`src/rtl/max7219_pkg.sv`:
```
// -----------------------------------------------------------------------------
// max7219_pkg
// Shared definitions for the MAX7219 cascaded-chain driver:
//   - MAX7219 register addresses
//   - the power-up configuration word table
//   - the word transmitter state encoding
//   - chain geometry constants
// -----------------------------------------------------------------------------
package max7219_pkg;

  // Chain geometry: four devices, one 16-bit {addr, data} word each
  localparam int N_DEV      = 4;
  localparam int WORD_BITS  = 64;
  localparam int INIT_WORDS = 5;

  // MAX7219 register map
  localparam logic [7:0] REG_DIGIT0       = 8'h01;
  localparam logic [7:0] REG_DIGIT1       = 8'h02;
  localparam logic [7:0] REG_DIGIT2       = 8'h03;
  localparam logic [7:0] REG_DIGIT3       = 8'h04;
  localparam logic [7:0] REG_DIGIT4       = 8'h05;
  localparam logic [7:0] REG_DIGIT5       = 8'h06;
  localparam logic [7:0] REG_DIGIT6       = 8'h07;
  localparam logic [7:0] REG_DIGIT7       = 8'h08;
  localparam logic [7:0] REG_DECODE       = 8'h09;
  localparam logic [7:0] REG_INTENSITY    = 8'h0A;
  localparam logic [7:0] REG_SCAN_LIMIT   = 8'h0B;
  localparam logic [7:0] REG_SHUTDOWN     = 8'h0C;
  localparam logic [7:0] REG_DISPLAY_TEST = 8'h0F;

  // Configuration words in broadcast order. Entry 3 carries only the
  // intensity address; its data nibble comes from the driver parameter.
  localparam logic [15:0] INIT_TABLE [INIT_WORDS] = '{
    {REG_DISPLAY_TEST, 8'h00},
    {REG_SCAN_LIMIT,   8'h07},
    {REG_DECODE,       8'h00},
    {REG_INTENSITY,    8'h00},
    {REG_SHUTDOWN,     8'h01}
  };

  // Word transmitter phases
  typedef enum logic [2:0] {
    TX_IDLE,
    TX_LOAD,
    TX_SHIFT_LO,
    TX_SHIFT_HI,
    TX_HOLD,
    TX_GAP
  } txState_e;

  // One 16-bit configuration word, intensity substituted in at index 3
  function automatic logic [15:0] initEntry(input logic [2:0] idx,
                                            input logic [3:0] intensity);
    logic [15:0] w_entry;
    w_entry = INIT_TABLE[4];
    case (idx)
      3'd0:    w_entry = INIT_TABLE[0];
      3'd1:    w_entry = INIT_TABLE[1];
      3'd2:    w_entry = INIT_TABLE[2];
      3'd3:    w_entry = {INIT_TABLE[3][15:8], 4'h0, intensity};
      default: w_entry = INIT_TABLE[4];
    endcase
    return w_entry;
  endfunction

endpackage

```
`src/rtl/max7219_word_tx.sv`:
```
// -----------------------------------------------------------------------------
// max7219_word_tx
// Shifts one 64-bit chain word out MSB first over DIN/CLK/LOAD.
// Phases: LOAD (1 cycle), 64 x {SHIFT_LO, SHIFT_HI} (CLK_DIV each),
// HOLD (CLK_DIV), GAP (2*CLK_DIV, CS high so the chain latches).
//
// Ports:
//   i_clk, i_rst_n  clock, asynchronous active-low reset
//   i_start         request a word; accepted in IDLE or on the GAP exit cycle
//   i_word          word to send, sampled during the LOAD cycle
//   o_load          high during the LOAD cycle
//   o_done          one-cycle pulse on the last GAP cycle
//   o_din, o_sclk, o_cs_n  registered serial link outputs
// -----------------------------------------------------------------------------
module max7219_word_tx
  import max7219_pkg::*;
#(
  parameter int CLK_DIV = 4
) (
  input  logic        i_clk,
  input  logic        i_rst_n,
  input  logic        i_start,
  input  logic [63:0] i_word,
  output logic        o_load,
  output logic        o_done,
  output logic        o_din,
  output logic        o_sclk,
  output logic        o_cs_n
);

  localparam logic [8:0] DIV_M1 = 9'(CLK_DIV - 1);
  localparam logic [8:0] GAP_M1 = 9'(2 * CLK_DIV - 1);

  txState_e    r_state;
  logic [8:0]  r_divCnt;
  logic [5:0]  r_bitCnt;
  logic [63:0] r_shift;
  logic        r_din;
  logic        r_sclk;
  logic        r_csN;

  txState_e    w_stateNext;
  logic [8:0]  w_divNext;
  logic [5:0]  w_bitNext;
  logic [63:0] w_shiftNext;
  logic        w_lastTick;
  logic        w_dinNext;
  logic        w_sclkNext;
  logic        w_csNNext;

  // Next-state logic. Each timed phase loads r_divCnt with its length minus
  // one on entry and leaves when it reaches zero. The pin values are derived
  // from the next state so that the registered pins line up with the phase.
  always_comb begin
    w_stateNext = r_state;
    w_divNext   = r_divCnt;
    w_bitNext   = r_bitCnt;
    w_shiftNext = r_shift;
    w_lastTick  = (r_divCnt == 9'd0);

    case (r_state)
      TX_IDLE: begin
        if (i_start) w_stateNext = TX_LOAD;
      end
      TX_LOAD: begin
        w_shiftNext = i_word;
        w_bitNext   = 6'd63;
        w_divNext   = DIV_M1;
        w_stateNext = TX_SHIFT_LO;
      end
      TX_SHIFT_LO: begin
        if (w_lastTick) begin
          w_divNext   = DIV_M1;
          w_stateNext = TX_SHIFT_HI;
        end else begin
          w_divNext = r_divCnt - 9'd1;
        end
      end
      TX_SHIFT_HI: begin
        if (w_lastTick) begin
          w_shiftNext = {r_shift[62:0], 1'b0};
          w_divNext   = DIV_M1;
          if (r_bitCnt == 6'd0) begin
            w_stateNext = TX_HOLD;
          end else begin
            w_bitNext   = r_bitCnt - 6'd1;
            w_stateNext = TX_SHIFT_LO;
          end
        end else begin
          w_divNext = r_divCnt - 9'd1;
        end
      end
      TX_HOLD: begin
        if (w_lastTick) begin
          w_divNext   = GAP_M1;
          w_stateNext = TX_GAP;
        end else begin
          w_divNext = r_divCnt - 9'd1;
        end
      end
      TX_GAP: begin
        if (w_lastTick) begin
          w_stateNext = i_start ? TX_LOAD : TX_IDLE;
        end else begin
          w_divNext = r_divCnt - 9'd1;
        end
      end
      default: w_stateNext = TX_IDLE;
    endcase

    w_csNNext  = !((w_stateNext == TX_SHIFT_LO) || (w_stateNext == TX_SHIFT_HI) ||
                   (w_stateNext == TX_HOLD));
    w_sclkNext = (w_stateNext == TX_SHIFT_HI);
    w_dinNext  = ((w_stateNext == TX_SHIFT_LO) || (w_stateNext == TX_SHIFT_HI)) ?
                 w_shiftNext[63] : 1'b0;
  end

  // State, counters, shifter and the registered link pins. Reset forces
  // CS high at once, which may latch a partial word in the chain.
  always_ff @(posedge i_clk or negedge i_rst_n) begin
    if (!i_rst_n) begin
      r_state  <= TX_IDLE;
      r_divCnt <= 9'd0;
      r_bitCnt <= 6'd0;
      r_shift  <= 64'd0;
      r_din    <= 1'b0;
      r_sclk   <= 1'b0;
      r_csN    <= 1'b1;
    end else begin
      r_state  <= w_stateNext;
      r_divCnt <= w_divNext;
      r_bitCnt <= w_bitNext;
      r_shift  <= w_shiftNext;
      r_din    <= w_dinNext;
      r_sclk   <= w_sclkNext;
      r_csN    <= w_csNNext;
    end
  end

  assign o_load = (r_state == TX_LOAD);
  assign o_done = (r_state == TX_GAP) && w_lastTick;
  assign o_din  = r_din;
  assign o_sclk = r_sclk;
  assign o_cs_n = r_csN;

endmodule

```
`src/rtl/max7219_chain_driver.sv`:
```
// -----------------------------------------------------------------------------
// max7219_chain_driver
// Drives a 4-device cascaded MAX7219 chain: broadcasts the 5-word
// configuration sequence after reset or on request, then refreshes the
// eight row frames line1..line8 continuously.
//
// Ports:
//   i_clk, i_rst_n      clock, asynchronous active-low reset
//   i_line1..i_line8    64-bit row frames, [63:48] is the farthest device
//   i_reinit            single-cycle request to rerun configuration
//   o_max_din           serial data, MSB first
//   o_max_clk           serial clock, idles low
//   o_max_cs_n          load/chip-select, rising edge latches the chain
//   o_init_done         high while refreshing rows
//   o_frame_done        one-cycle pulse after the line8 word is latched
// -----------------------------------------------------------------------------
module max7219_chain_driver
  import max7219_pkg::*;
#(
  parameter int         CLK_DIV   = 4,
  parameter logic [3:0] INTENSITY = 4'h8,
  parameter int         N_ROWS    = 8
) (
  input  logic        i_clk,
  input  logic        i_rst_n,
  input  logic [63:0] i_line1,
  input  logic [63:0] i_line2,
  input  logic [63:0] i_line3,
  input  logic [63:0] i_line4,
  input  logic [63:0] i_line5,
  input  logic [63:0] i_line6,
  input  logic [63:0] i_line7,
  input  logic [63:0] i_line8,
  input  logic        i_reinit,
  output logic        o_max_din,
  output logic        o_max_clk,
  output logic        o_max_cs_n,
  output logic        o_init_done,
  output logic        o_frame_done
);

  localparam logic [2:0] LAST_ROW  = 3'(N_ROWS - 1);
  localparam logic [2:0] LAST_INIT = 3'(INIT_WORDS - 1);

  logic [2:0]  r_initIdx;
  logic [2:0]  r_rowIdx;
  logic        r_pending;
  logic        r_initDone;
  logic        r_frameDone;
  logic [63:0] r_frame [N_ROWS];

  logic [63:0] w_lines [N_ROWS];
  logic [63:0] w_word;
  logic [15:0] w_initEntry;
  logic        w_txLoad;
  logic        w_txDone;

  assign w_lines[0] = i_line1;
  assign w_lines[1] = i_line2;
  assign w_lines[2] = i_line3;
  assign w_lines[3] = i_line4;
  assign w_lines[4] = i_line5;
  assign w_lines[5] = i_line6;
  assign w_lines[6] = i_line7;
  assign w_lines[7] = i_line8;

  // Word presented to the transmitter. line1 is taken straight from the
  // input during its LOAD cycle because the snapshot is only written at
  // the end of that same cycle.
  always_comb begin
    w_initEntry = initEntry(r_initIdx, INTENSITY);
    w_word      = {N_DEV{w_initEntry}};
    if (r_initDone) begin
      if ((r_rowIdx == 3'd0) && w_txLoad) begin
        w_word = i_line1;
      end else begin
        w_word = r_frame[r_rowIdx];
      end
    end
  end

  // The driver always has a next word, so start is held high and words
  // follow each other back to back.
  max7219_word_tx #(
    .CLK_DIV (CLK_DIV)
  ) u_wordTx (
    .i_clk   (i_clk),
    .i_rst_n (i_rst_n),
    .i_start (1'b1),
    .i_word  (w_word),
    .o_load  (w_txLoad),
    .o_done  (w_txDone),
    .o_din   (o_max_din),
    .o_sclk  (o_max_clk),
    .o_cs_n  (o_max_cs_n)
  );

  // Sequencing happens only at word boundaries (transmitter done). A reinit
  // seen in the boundary cycle itself is honoured there; otherwise it is
  // parked in r_pending, so repeated pulses collapse into one restart.
  always_ff @(posedge i_clk or negedge i_rst_n) begin
    if (!i_rst_n) begin
      r_initIdx   <= 3'd0;
      r_rowIdx    <= 3'd0;
      r_pending   <= 1'b0;
      r_initDone  <= 1'b0;
      r_frameDone <= 1'b0;
      for (int k = 0; k < N_ROWS; k++) r_frame[k] <= 64'd0;
    end else begin
      r_frameDone <= 1'b0;
      if (w_txDone) begin
        r_frameDone <= r_initDone && (r_rowIdx == LAST_ROW);
        if (r_pending || i_reinit) begin
          r_initIdx  <= 3'd0;
          r_rowIdx   <= 3'd0;
          r_pending  <= 1'b0;
          r_initDone <= 1'b0;
        end else if (!r_initDone) begin
          if (r_initIdx == LAST_INIT) begin
            r_initIdx  <= 3'd0;
            r_rowIdx   <= 3'd0;
            r_initDone <= 1'b1;
          end else begin
            r_initIdx <= r_initIdx + 3'd1;
          end
        end else if (r_rowIdx == LAST_ROW) begin
          r_rowIdx <= 3'd0;
        end else begin
          r_rowIdx <= r_rowIdx + 3'd1;
        end
      end else if (i_reinit) begin
        r_pending <= 1'b1;
      end

      // Whole-frame snapshot so later rows never mix two input frames
      if (w_txLoad && r_initDone && (r_rowIdx == 3'd0)) begin
        for (int k = 0; k < N_ROWS; k++) r_frame[k] <= w_lines[k];
      end
    end
  end

  assign o_init_done  = r_initDone;
  assign o_frame_done = r_frameDone;

endmodule

```
`config.mk`:
```
export PLATFORM = asap7
export DESIGN_NAME = max7219_chain_driver
export DESIGN_NICKNAME = d
export VERILOG_FILES = /design/src/rtl/max7219_pkg.sv /design/src/rtl/max7219_word_tx.sv /design/src/rtl/max7219_chain_driver.sv
export SDC_FILE = /design/constraint.sdc
export NUM_CORES = 1
export LEC_CHECK = 0
export BUFFER_PORTS_ARGS = -buffer_cell BUFx3_ASAP7_75t_R
export CORE_ASPECT_RATIO = 1.25
export CORE_UTILIZATION = 60
export CORNER = WC
export DETAILED_ROUTE_END_ITERATION = 6
export PLACE_DENSITY = 0.84
export SLEW_MARGIN = 20
export SYNTH_ARGS = -nofsm -noshare
export SYNTH_HDL_FRONTEND = slang
export SYNTH_HIERARCHICAL = 1
export SYNTH_MINIMUM_KEEP_SIZE = 0
export SYNTH_SLANG_ARGS = --single-unit
```
`constraint.sdc`:
```
# times in ps, capacitances in fF
create_clock -name i_clk -period 1390 [get_ports i_clk]
set_input_delay 69.5 -clock i_clk [delete_from_list [all_inputs] [get_ports i_clk]]
set_output_delay 69.5 -clock i_clk [all_outputs]
set_load 1 [all_outputs]
```
==> results of run 1 <==
[logic make-up after synthesis]
group,after synthesis
other,2
adder cells (fa/ha/maj),1
buffers and inverters,524
AO/OA/AOI/OAI,1119
XOR/XNOR,3
flip-flops,606
AND/OR/NAND/NOR,881
[state kept, by name, summed over array words and instances (netlist names)]
name               cells
o_init_done            1
r_frame              512
r_rowIdx               3
u_wordTx/r_shift      64
r_pending              1
r_initIdx              3
u_wordTx/r_divCnt      9
u_wordTx/o_cs_n        1
u_wordTx/o_din         1
o_frame_done           1
u_wordTx/r_state       3
u_wordTx/r_bitCnt      6
u_wordTx/o_sclk        1
[final cells by class]
class                           count  area (um2)  share of cell area
Inverter                          260        11.5              0.0192
Clock buffer                       52        13.3              0.0220
Tie cell                          607        26.6              0.0441
Tap cell                          228        6.65              0.0110
Sequential cell                   606         230               0.382
Clock inverter                      9       0.729             0.00121
Multi-Input combinational cell   2004         195               0.324
Timing Repair Buffer             1471         118               0.196
[metrics by stage]
| step | instances | total power [mW] | utilization | setup slack (ps) | hold slack [ps] |
|---|---|---|---|---|---|
| 2_1_floorplan | 3741 | 0.373 | - | 707 | 26.7 |
| 3_3_place_gp | 4273 | 0.419 | 0.680 | 462 | 91.0 |
| 3_5_place_dp | 4275 | 0.419 | 0.680 | 452 | 91.7 |
| 4_1_cts | 5204 | 0.745 | 0.782 | 437 | -13.5 |
| 5_1_grt | 5237 | 0.769 | 0.787 | 399 | 7.60 |
| 6_report | 5237 | 0.755 | 0.787 | 417 | 9.34 |
[layer usage]
| layer | GRT usage | vias up | share of wire |
|---|---|---|---|
| M6 | 0 | 2 | 0.00077 |
| M3 | 0.381 | 4864 | 0.49 |
| M5 | 0.0592 | 14 | 0.054 |
| M1 | - | 13700 | - |
| M7 | 0 | - | 0 |
| M4 | 0.0647 | 641 | 0.18 |
| M2 | 0.410 | 21100 | 0.27 |
[final timing paths]
path / slack, ps / end
max: 417 / u_wordTx/r_shift[32]$_DFFE_PN0P_
min: 9 / r_frame[465]$_DFFE_PN0P_
max reg2reg: 417 / u_wordTx/r_shift[32]$_DFFE_PN0P_
min reg2reg: 91 / u_wordTx/r_bitCnt[5]$_DFFE_PN0P_
max in group asynchronous: 1090 / u_wordTx/r_shift[33]$_DFFE_PN0P_
min in group i_clk: 11 / r_frame[62]$_DFFE_PN0P_
[repair_timing]
action / 4_1_cts / 5_1_grt
hold buffers: 868 / 20
setup buffers: 0 / 0
endpoints found under the hold margin: 592 / 20
[worst max-delay path, stage by stage (launching register included)]
cell         delay [ps]
DFFASRHQNx1         159
INVx1                65
OR3x1                89
INVx2                93
AND3x4               70
AND3x4              122
BUFx3               144
AO221x1              79
AO221x1              43
OA21x2               33
[synth_stat cells, types with 2 or more instances]
cell type,n,area (um2)
AO21x1,647,56.6
DFFASRHQNx1,606,230
NOR2x1,381,33.3
INVx1,257,11.2
AND2x2,210,18.4
BUFx2,157,11.4
OA211x2,151,17.6
NAND2x1,146,12.8
AO221x1,120,17.5
OA21x2,74,7.55
OAI21x1,70,8.16
OR2x2,67,5.86
BUFx3,51,4.46
OR3x1,37,3.24
BUFx12f,34,8.92
AO222x2,33,5.77
BUFx4f,13,1.52
AND3x1,12,1.05
AOI21x1,11,1.28
AND4x1,10,1.02
BUFx6f,9,1.31
OR4x1,8,0.816
AO32x1,5,0.583
OAI22x1,5,0.729
NAND2x2,3,0.437
NAND3x1,3,0.481
AO22x1,2,0.262
INVx2,2,0.117
TIEHIx1,2,0.0875
XNOR2x2,2,0.321
[power by group through the flow]
| stage | Clock, mW | Combinational (mW) | Sequential [mW] |
|---|---|---|---|
| 4_1_cts | 0.297 | 0.153 | 0.295 |
| 5_1_grt | 0.309 | 0.165 | 0.296 |
| 3_5_place_dp | 0 | 0.119 | 0.300 |
| 2_1_floorplan | 0 | 0.0746 | 0.298 |
| 3_3_place_gp | 0 | 0.119 | 0.300 |
| 6_report | 0.300 | 0.159 | 0.295 |
==> results.md, run 1 <==
- Outcome: finished, final reports clean
- Logic pwr share: 0.211
- Simple-gate share of the synthesized area: 0.168
- Maximum VDD drop: 0.000842 V
- Internal power: 0.523 mW
- Final Hold Vio Count: 0
- Wire per inst: 2.73 um
- GRT overflow: 0
- CP Max Fanout: 58
- Synth Register Bits: 606
- Sequential share of power: 0.391
- GPL Wtd Cong: 0.607
- CTS buffer count: 34
- Most common cell after layout, fill and taps aside: BUFx2
- Die area: 889 um2
- Max clock buf depth: 3
- Hpwl dp: 8640 um
- Area after DPL: 520 um2
- Mapped cell area: 464 um2
- Die Ht: 33.1 um
- Clock Latency Late Sink: 137 ps
- Worst Max-Slew Pin Slew: 272 ps
- Top_reg_cell synth: DFFASRHQNx1
- M2 WL: 3880 um
- Highest achievable clock rate: 1030 MHz
- Pre-antenna DRT Iters: 6
- Reg2reg path depth: 9
- Layout cell share with drive strength beyond 1: 0.416
- CP startpoint: u_wordTx/r_state[1]$_DFF_PN0_
- RR Startpoint: u_wordTx/r_state[1]$_DFF_PN0_
- Max-cap violations: 0
- Layout fillers: 3028
- H-tree Lvls: 2
- Yosys synthesis warning count: 33
- Post-synthesis compound-gate area fraction: 0.251
- Post-layout instance area: 602 um2
- Hold Crit Class: in2async
- Layout net count: 5499
- I/O Pins: 520
- Critical path arrival: 1071 ps
- Clk sink count: 606
- Number of global-route vias before repair: 36.3k
- Routed via count: 40.4k
- Xor-xnor portion of the synthesized cell area: 0.00104
- Final Cycle Share: 0.700
- Die Width: 26.9 um
- Post-route DRC: 0
- Final wirelength: 14300 um
- Setup crit start kind: flip-flop
- M3 WL post-DR: 7030 um
- Final count of pins violating max slew: 0
- Cell Pwr Density: 1250 nW/um2
- Cell count after synthesis: 3136
- Mean post-synth cell area: 0.148 um2
- M4 WL: 2590 um
- Fin crit period: 973 ps
- Leak: 7250 nW
- Clock Skew: 15.5 ps
- Async set-reset flop share out of synthesis: 1.00
- Commonest cells after routing, fill and taps aside: BUFx2, AO21x1, TIEHIx1, DFFASRHQNx1, BUFx3
- Adder-Cell Fraction of Synth Area: 0.000283
- Post-synthesis sequential area ratio: 0.495
- Switching power: 0.225 mW
- Combinational family with the most area after synthesis: compound AO/OA/AOI/OAI gates
- Switching Fraction: 0.298
- CP Class: reg2reg
- Area grow syn2layout: 29.7%
- CP endpoint kind: flip-flop
- Iter 0 DRT Violations: 1514
- Row cnt: 114
- Overall Global Routing Usage: 0.185
- Core Area: 765 um2
- Netlist cell types: 38
- Vias/cell: 7.71
- Setup_tns: 0 ps
- Clock transition at the registers of the reported paths: 25 ps
- Starting density of the core: 0.607
- # diodes: 0
- CTS tree: built
- Slew headroom: 0.150
- Largest net degree at the start of global routing: 108
- CP required: 1487 ps
- Clk pwr share: 0.398
- First-pass GRT wire length: 20800 um
- Routed Antenna Nets: 0
- Final Setup Violations: 0
- RSZ-0062 raised after global routing: no
- Root Driver: BUFx8
- Port bufs: 519
No activity file was read; power rests on OpenSTA's default activity.
==> run 2, diff against run 1 <==
- ABC_AREA: default -> 1
- CORE_UTILIZATION: 60 -> 59
- PLACE_DENSITY: 0.84 -> 0.83
- clock period: 1390 -> 1017 ps (I/O delays scaled with it)
==> results.md, run 2 <==
- Outcome: finished, final reports clean
- GPL Wtd Cong: 0.581
- RSZ-0062 raised after global routing: no
- Maximum VDD drop: 0.00127 V
- Clock transition at the registers of the reported paths: 33 ps
- Pwr Total: 1.14 mW
- Max clock buf depth: 3
- Cell Pwr Density: 1710 nW/um2
- Number of global-route vias before repair: 36.4k
- Most common cell after layout, fill and taps aside: BUFx2
- CP required: 1144 ps
- Port bufs: 519
- Final count of pins violating max slew: 0
- Max reg flops: 512
- Iter 0 DRT Violations: 1380
- Post-synth top cells: NOR2x1, DFFASRHQNx1, AO21x1, OAI21x1, NAND2x1
- Simple-gate share of the synthesized area: 0.196
- Largest regs: r_frame x512, u_wordTx/r_shift x64, u_wordTx/r_divCnt x9
- Yosys top cell by area: DFFASRHQNx1
- Overall Global Routing Usage: 0.181
- Root Driver: BUFx8
- Post-synthesis compound-gate area fraction: 0.265
- H-tree Lvls: 2
- Layout net count: 6182
- CP Max Fanout: 51
- Clock Skew: 16.4 ps
- Most flops, register: r_frame
- Area contributors post-synth: DFFASRHQNx1, NOR2x1, AO21x1
- CTS buffer count: 34
- Yosys synthesis warning count: 33
- Vias/cell: 7.60
- Commonest cells after routing, fill and taps aside: BUFx2, NOR2x1, TIEHIx1, DFFASRHQNx1, AO21x1
- Final Hold Vio Count: 0
- Highest achievable clock rate: 1250 MHz
- First-pass GRT wire length: 21100 um
- Routed via count: 45.5k
- CTS tree: built
- Netlist cell types: 37
- Die Ht: 33.7 um
- Mapped cell area: 476 um2
- Hpwl dp: 8420 um
- Largest net degree at the start of global routing: 86
- Core Area: 800 um2
- Xor-xnor portion of the synthesized cell area: 0.00135
- Routed Antenna Nets: 0
- GRT overflow: 0
- Layout cell share with drive strength beyond 1: 0.411
- # diodes: 0
- I/O Pins: 520
- CP Class: reg2reg
- Mean post-synth cell area: 0.150 um2
- Worst Max-Slew Pin Slew: 295 ps
- Max-cap violations: 0
- Starting density of the core: 0.595
- Slew headroom: 0.0790
- Area grow syn2layout: 40.4%
- Most numerous cell in the Yosys netlist: NOR2x1
- Clk sink count: 606
- Hold Crit Class: in2reg
- CP endpoint kind: flip-flop
- Combinational family with the most area after synthesis: compound AO/OA/AOI/OAI gates
- Final Cycle Share: 0.788
- Post-synth top area share: 0.483
- Fin crit period: 801 ps
- Wire per inst: 2.79 um
- Die area: 925 um2
- Final wirelength: 16700 um
- Layout fillers: 2740
- Post-route DRC: 0
- Synth Register Bits: 606
- Setup crit start kind: flip-flop
- Final Setup Violations: 0
- Pre-antenna DRT Iters: 4
- Setup_tns: 0 ps
- Adder-Cell Fraction of Synth Area: 0
- Post-synthesis sequential area ratio: 0.483
- Critical path arrival: 928 ps
- Leak: 6810 nW
- Cell count after synthesis: 3166
- Post-CTS setup buffers: 0
- Top_reg_cell synth: DFFASRHQNx1
- Die Width: 27.4 um
- Async set-reset flop share out of synthesis: 1.00
- Clock Latency Late Sink: 141 ps
- Row cnt: 117
-- run 2: changes by cell type after synthesis, sizes merged, moves of 50 or more --
| cell | previous run | this run |
|---|---|---|
| NAND2 | 149 | 254 |
| AO221 | 120 | 0 |
| AND2 | 211 | 127 |
| NOR2 | 381 | 625 |
| AOI21 | 11 | 178 |
| OR2 | 67 | 17 |
| AOI22 | 0 | 109 |
| OA21 | 74 | 11 |
| OA211 | 151 | 0 |
| INV | 260 | 74 |
| AO21 | 647 | 574 |
| OAI21 | 70 | 268 |
-- run 2: logic make-up (layout without fill, tap and decap cells) --
logic type | Yosys count | after routing
XOR/XNOR | 4 | 4
AO/OA/AOI/OAI | 1180 | 1180
buffers and inverters | 318 | 2238
AND/OR/NAND/NOR | 1056 | 1056
flip-flops | 606 | 606
other | 2 | 608
-- run 2: through the flow --
step                      instance area (um2)  cells  hold slack (ps)   util  setup WS [ps]
after CTS                                 621   5361            -60.4  0.776            234
after global placement                    541   4404             62.3  0.676            260
after floorplan                           502   3772             8.01      -            309
after global routing                      668   5985            -1.72  0.835            209
after detailed placement                  541   4406             62.8  0.676            261
final                                     668   5985             2.22  0.835            216
-- run 2: cell type report --
type                            count  area [um2]  share of cell area
Sequential cell                   606         230               0.344
Multi-Input combinational cell   2240         220               0.329
Timing Repair Buffer             2103         165               0.247
Tie cell                          608        26.6              0.0398
Clock buffer                       55        14.1              0.0211
Tap cell                          293        8.54              0.0128
Inverter                           74        3.54             0.00530
Clock inverter                      6       0.510            0.000764
-- run 2: repair_timing --
item | CTS | global route
hold buffers | 894 | 612
endpoints found under the hold margin | 630 | 281
endpoints found under the setup margin | 0 | 0
-- run 2: power breakdown --
part / switching (mW) / leakage [nW] / internal (mW)
logic: 0.0931 / 5000 / 0.127
registers: 0.0249 / 1500 / 0.458
clock network: 0.202 / 308 / 0.228
total: 0.320 / 6810 / 0.813
-- run 2: worst max-delay path, cell delays in order (launching register included) --
cell         delay, ps
DFFASRHQNx1        147
AND2x4             130
AND3x4              89
BUFx16f             45
BUFx16f             47
BUFx6f              61
BUFx6f              97
NOR2x1              43
AO21x1              42
BUFx2               31
-- run 2: worst paths after layout --
path,startpoint,end,slack [ps],cells past startpoint
max,r_rowIdx[0]$_DFFE_PN0P_,r_frame[170]$_DFFE_PN0P_,216,9
min,i_line1[28],r_frame[476]$_DFFE_PN0P_,2,5
max reg2reg,r_rowIdx[0]$_DFFE_PN0P_,r_frame[170]$_DFFE_PN0P_,216,9
min reg2reg,r_frame[493]$_DFFE_PN0P_,r_frame[493]$_DFFE_PN0P_,86,1
max in group asynchronous,i_rst_n,u_wordTx/r_shift[58]$_DFFE_PN0P_,728,6
min in group asynchronous,i_rst_n,r_frame[335]$_DFFE_PN0P_,24,5
-- run 2: routing by layer --
metal  vias up  global-route usage  routed length (um)
M3        6002               0.380                8640
M7           -                   0                  11
M4         890              0.0553                2810
M1       15000                   -                   -
M6           6                   0                   3
M2       23600               0.393                4230
M5          12              0.0603                1020
==> run 3, diff against run 2 <==
- ABC_AREA: 1 -> 0
- CORE_UTILIZATION: 59 -> 53
- PLACE_DENSITY: 0.83 -> 0.79
- clock period: 1017 -> 690 ps (I/O delays scaled with it)
==> results.md, run 3 (synthesis gave the netlist of run 1 again) <==
- Worst Max-Slew Pin Slew: 264 ps
- Clk sink count: 606
- Die area: 998 um2
- Root Driver: BUFx8
- Routed Antenna Nets: 0
- Post-route DRC: 0
- Final count of pins violating max slew: 0
- CP max-delay cell: DFFASRHQNx1
- Layout cell share with drive strength beyond 1: 0.482
- Hold Crit Class: in2reg
- Layout net count: 6146
- Starting density of the core: 0.533
- # diodes: 0
- Most flops, register: r_frame
- Area grow syn2layout: 40.4%
- Pre-antenna DRT Iters: 5
- Largest stage delay, worst path: 87 ps
- Row cnt: 122
- Layout fillers: 3406
- Fin cells: 5958
- Port bufs: 519
- Clock Latency Late Sink: 140 ps
- Iter 0 DRT Violations: 1532
- Final Hold Vio Count: 0
- Post-layout instance area: 651 um2
- CP Max Fanout: 33
- Hpwl dp: 9180 um
- CP required: 814 ps
- CTS buffer count: 35
- Clock Skew: 16.4 ps
- Crit path buf inv count: 6
- Area after DPL: 528 um2
- GRT overflow: 0
- Commonest cells after routing, fill and taps aside: BUFx2, AO21x1, TIEHIx1, DFFASRHQNx1, BUFx3
- Max clock buf depth: 3
- Leak: 8460 nW
- Crit path max-delay family: buffers and inverters
- CP Class: reg2reg
- Max-cap violations: 0
- Number of global-route vias before repair: 35.9k
- Critical path arrival: 795 ps
- Vias/cell: 7.46
- Die Ht: 35.1 um
- Clock transition at the registers of the reported paths: 30 ps
- Largest regs: r_frame x512, u_wordTx/r_shift x64, u_wordTx/r_divCnt x9
- First-pass GRT wire length: 20700 um
- Highest achievable clock rate: 1490 MHz
- Worst hold margin: 0.694 ps
- Setup_tns: 0 ps
- RSZ-0062 raised after global routing: no
- CP endpoint kind: flip-flop
- GPL Wtd Cong: 0.627
- Routed via count: 44.4k
- Wire per inst: 2.72 um
- Maximum VDD drop: 0.00206 V
- Crit path cell chain: INVx1 > OR3x1 > INVx2 > AND3x4 > AND3x4 > BUFx6f > BUFx6f > BUFx3 > NOR2x1 > AO21x1 > BUFx2
- Core Area: 870 um2
- H-tree Lvls: 2
- Fin crit period: 671 ps
- Cell Pwr Density: 2350 nW/um2
- I/O Pins: 520
- Overall Global Routing Usage: 0.166
- Outcome: finished, final reports clean
- Max reg flops: 512
- Final Setup Violations: 0
- Final wirelength: 16200 um
- Die Width: 28.5 um
- Pwr Total: 1.53 mW
- Most common cell after layout, fill and taps aside: BUFx2
- Largest net degree at the start of global routing: 87
- Slew headroom: 0.176
- CTS tree: built
- Final Cycle Share: 0.972
- Placed Instances: 4399
- Setup crit start kind: flip-flop
[run 3: cell count changes in the layout (fill, tap and decap cells not counted), sizes merged, moves of 73 or more]
cell and delta:
AOI21 -167, AOI22 -109, AND2 +84, OA211 +151, NAND2 -105, AO21 +73
NOR2 -244, OAI21 -198, INV +185, AO221 +120
[run 3: layout make-up]
cell class                      count  area, um2  share of cell area
Inverter                          260       11.5              0.0177
Tie cell                          607       26.6              0.0408
Clock inverter                      6      0.860             0.00132
Tap cell                          306       8.92              0.0137
Multi-Input combinational cell   2004        195               0.300
Sequential cell                   606        230               0.353
Clock buffer                       52       13.0              0.0200
Timing Repair Buffer             2117        165               0.254
[run 3: what timing repair did]
| item | CTS | global route |
|---|---|---|
| hold buffers | 892 | 609 |
| hold endpoints to repair | 617 | 295 |
| setup buffers | 0 | 0 |
[run 3: report_power, final]
| group | internal (mW) | switching, mW |
|---|---|---|
| clock network | 0.312 | 0.294 |
| logic | 0.180 | 0.147 |
| registers | 0.566 | 0.0242 |
| total | 1.06 | 0.466 |
[run 3: final timing paths]
path	start	cells past startpoint	slack, ps	endpoint
max reg2reg	u_wordTx/r_state[1]$_DFF_PN0_	11	19	r_frame[157]$_DFFE_PN0P_
min reg2reg	u_wordTx/r_bitCnt[5]$_DFFE_PN0P_	1	95	u_wordTx/r_bitCnt[5]$_DFFE_PN0P_
min	i_line8[22]	5	0.7	r_frame[22]$_DFFE_PN0P_
max	u_wordTx/r_state[1]$_DFF_PN0_	11	19	r_frame[157]$_DFFE_PN0P_
min in group asynchronous	i_rst_n	5	17	r_frame[420]$_DFFE_PN0P_
max in group asynchronous	i_rst_n	5	509	u_wordTx/o_cs_n$_DFF_PN1_
[run 3: through the flow]
step / util / setup WS (ps)
6_report: 0.749 / 19.2
5_1_grt: 0.749 / 4.89
4_1_cts: 0.697 / 42.8
3_5_place_dp: 0.607 / 52.8
3_3_place_gp: 0.606 / 59.2
2_1_floorplan: - / 7.45
[run 3: worst register-to-register path, stage delays in order, from the launching register on]
cell and delay [ps]:
DFFASRHQNx1 87, INVx1 31, OR3x1 85, INVx2 30
AND3x4 52, AND3x4 73, BUFx6f 69, BUFx6f 72
BUFx3 76, NOR2x1 22, AO21x1 35, BUFx2 30
[run 3: metal layers]
layer | wire, um | global-route usage | up-vias
M1 | - | - | 15000
M2 | 4220 | 0.365 | 23200
M3 | 8130 | 0.336 | 5531
M4 | 2880 | 0.0682 | 723
M5 | 928 | 0.0493 | 10
M6 | 5 | 0 | 6
M7 | 15 | 0 | -
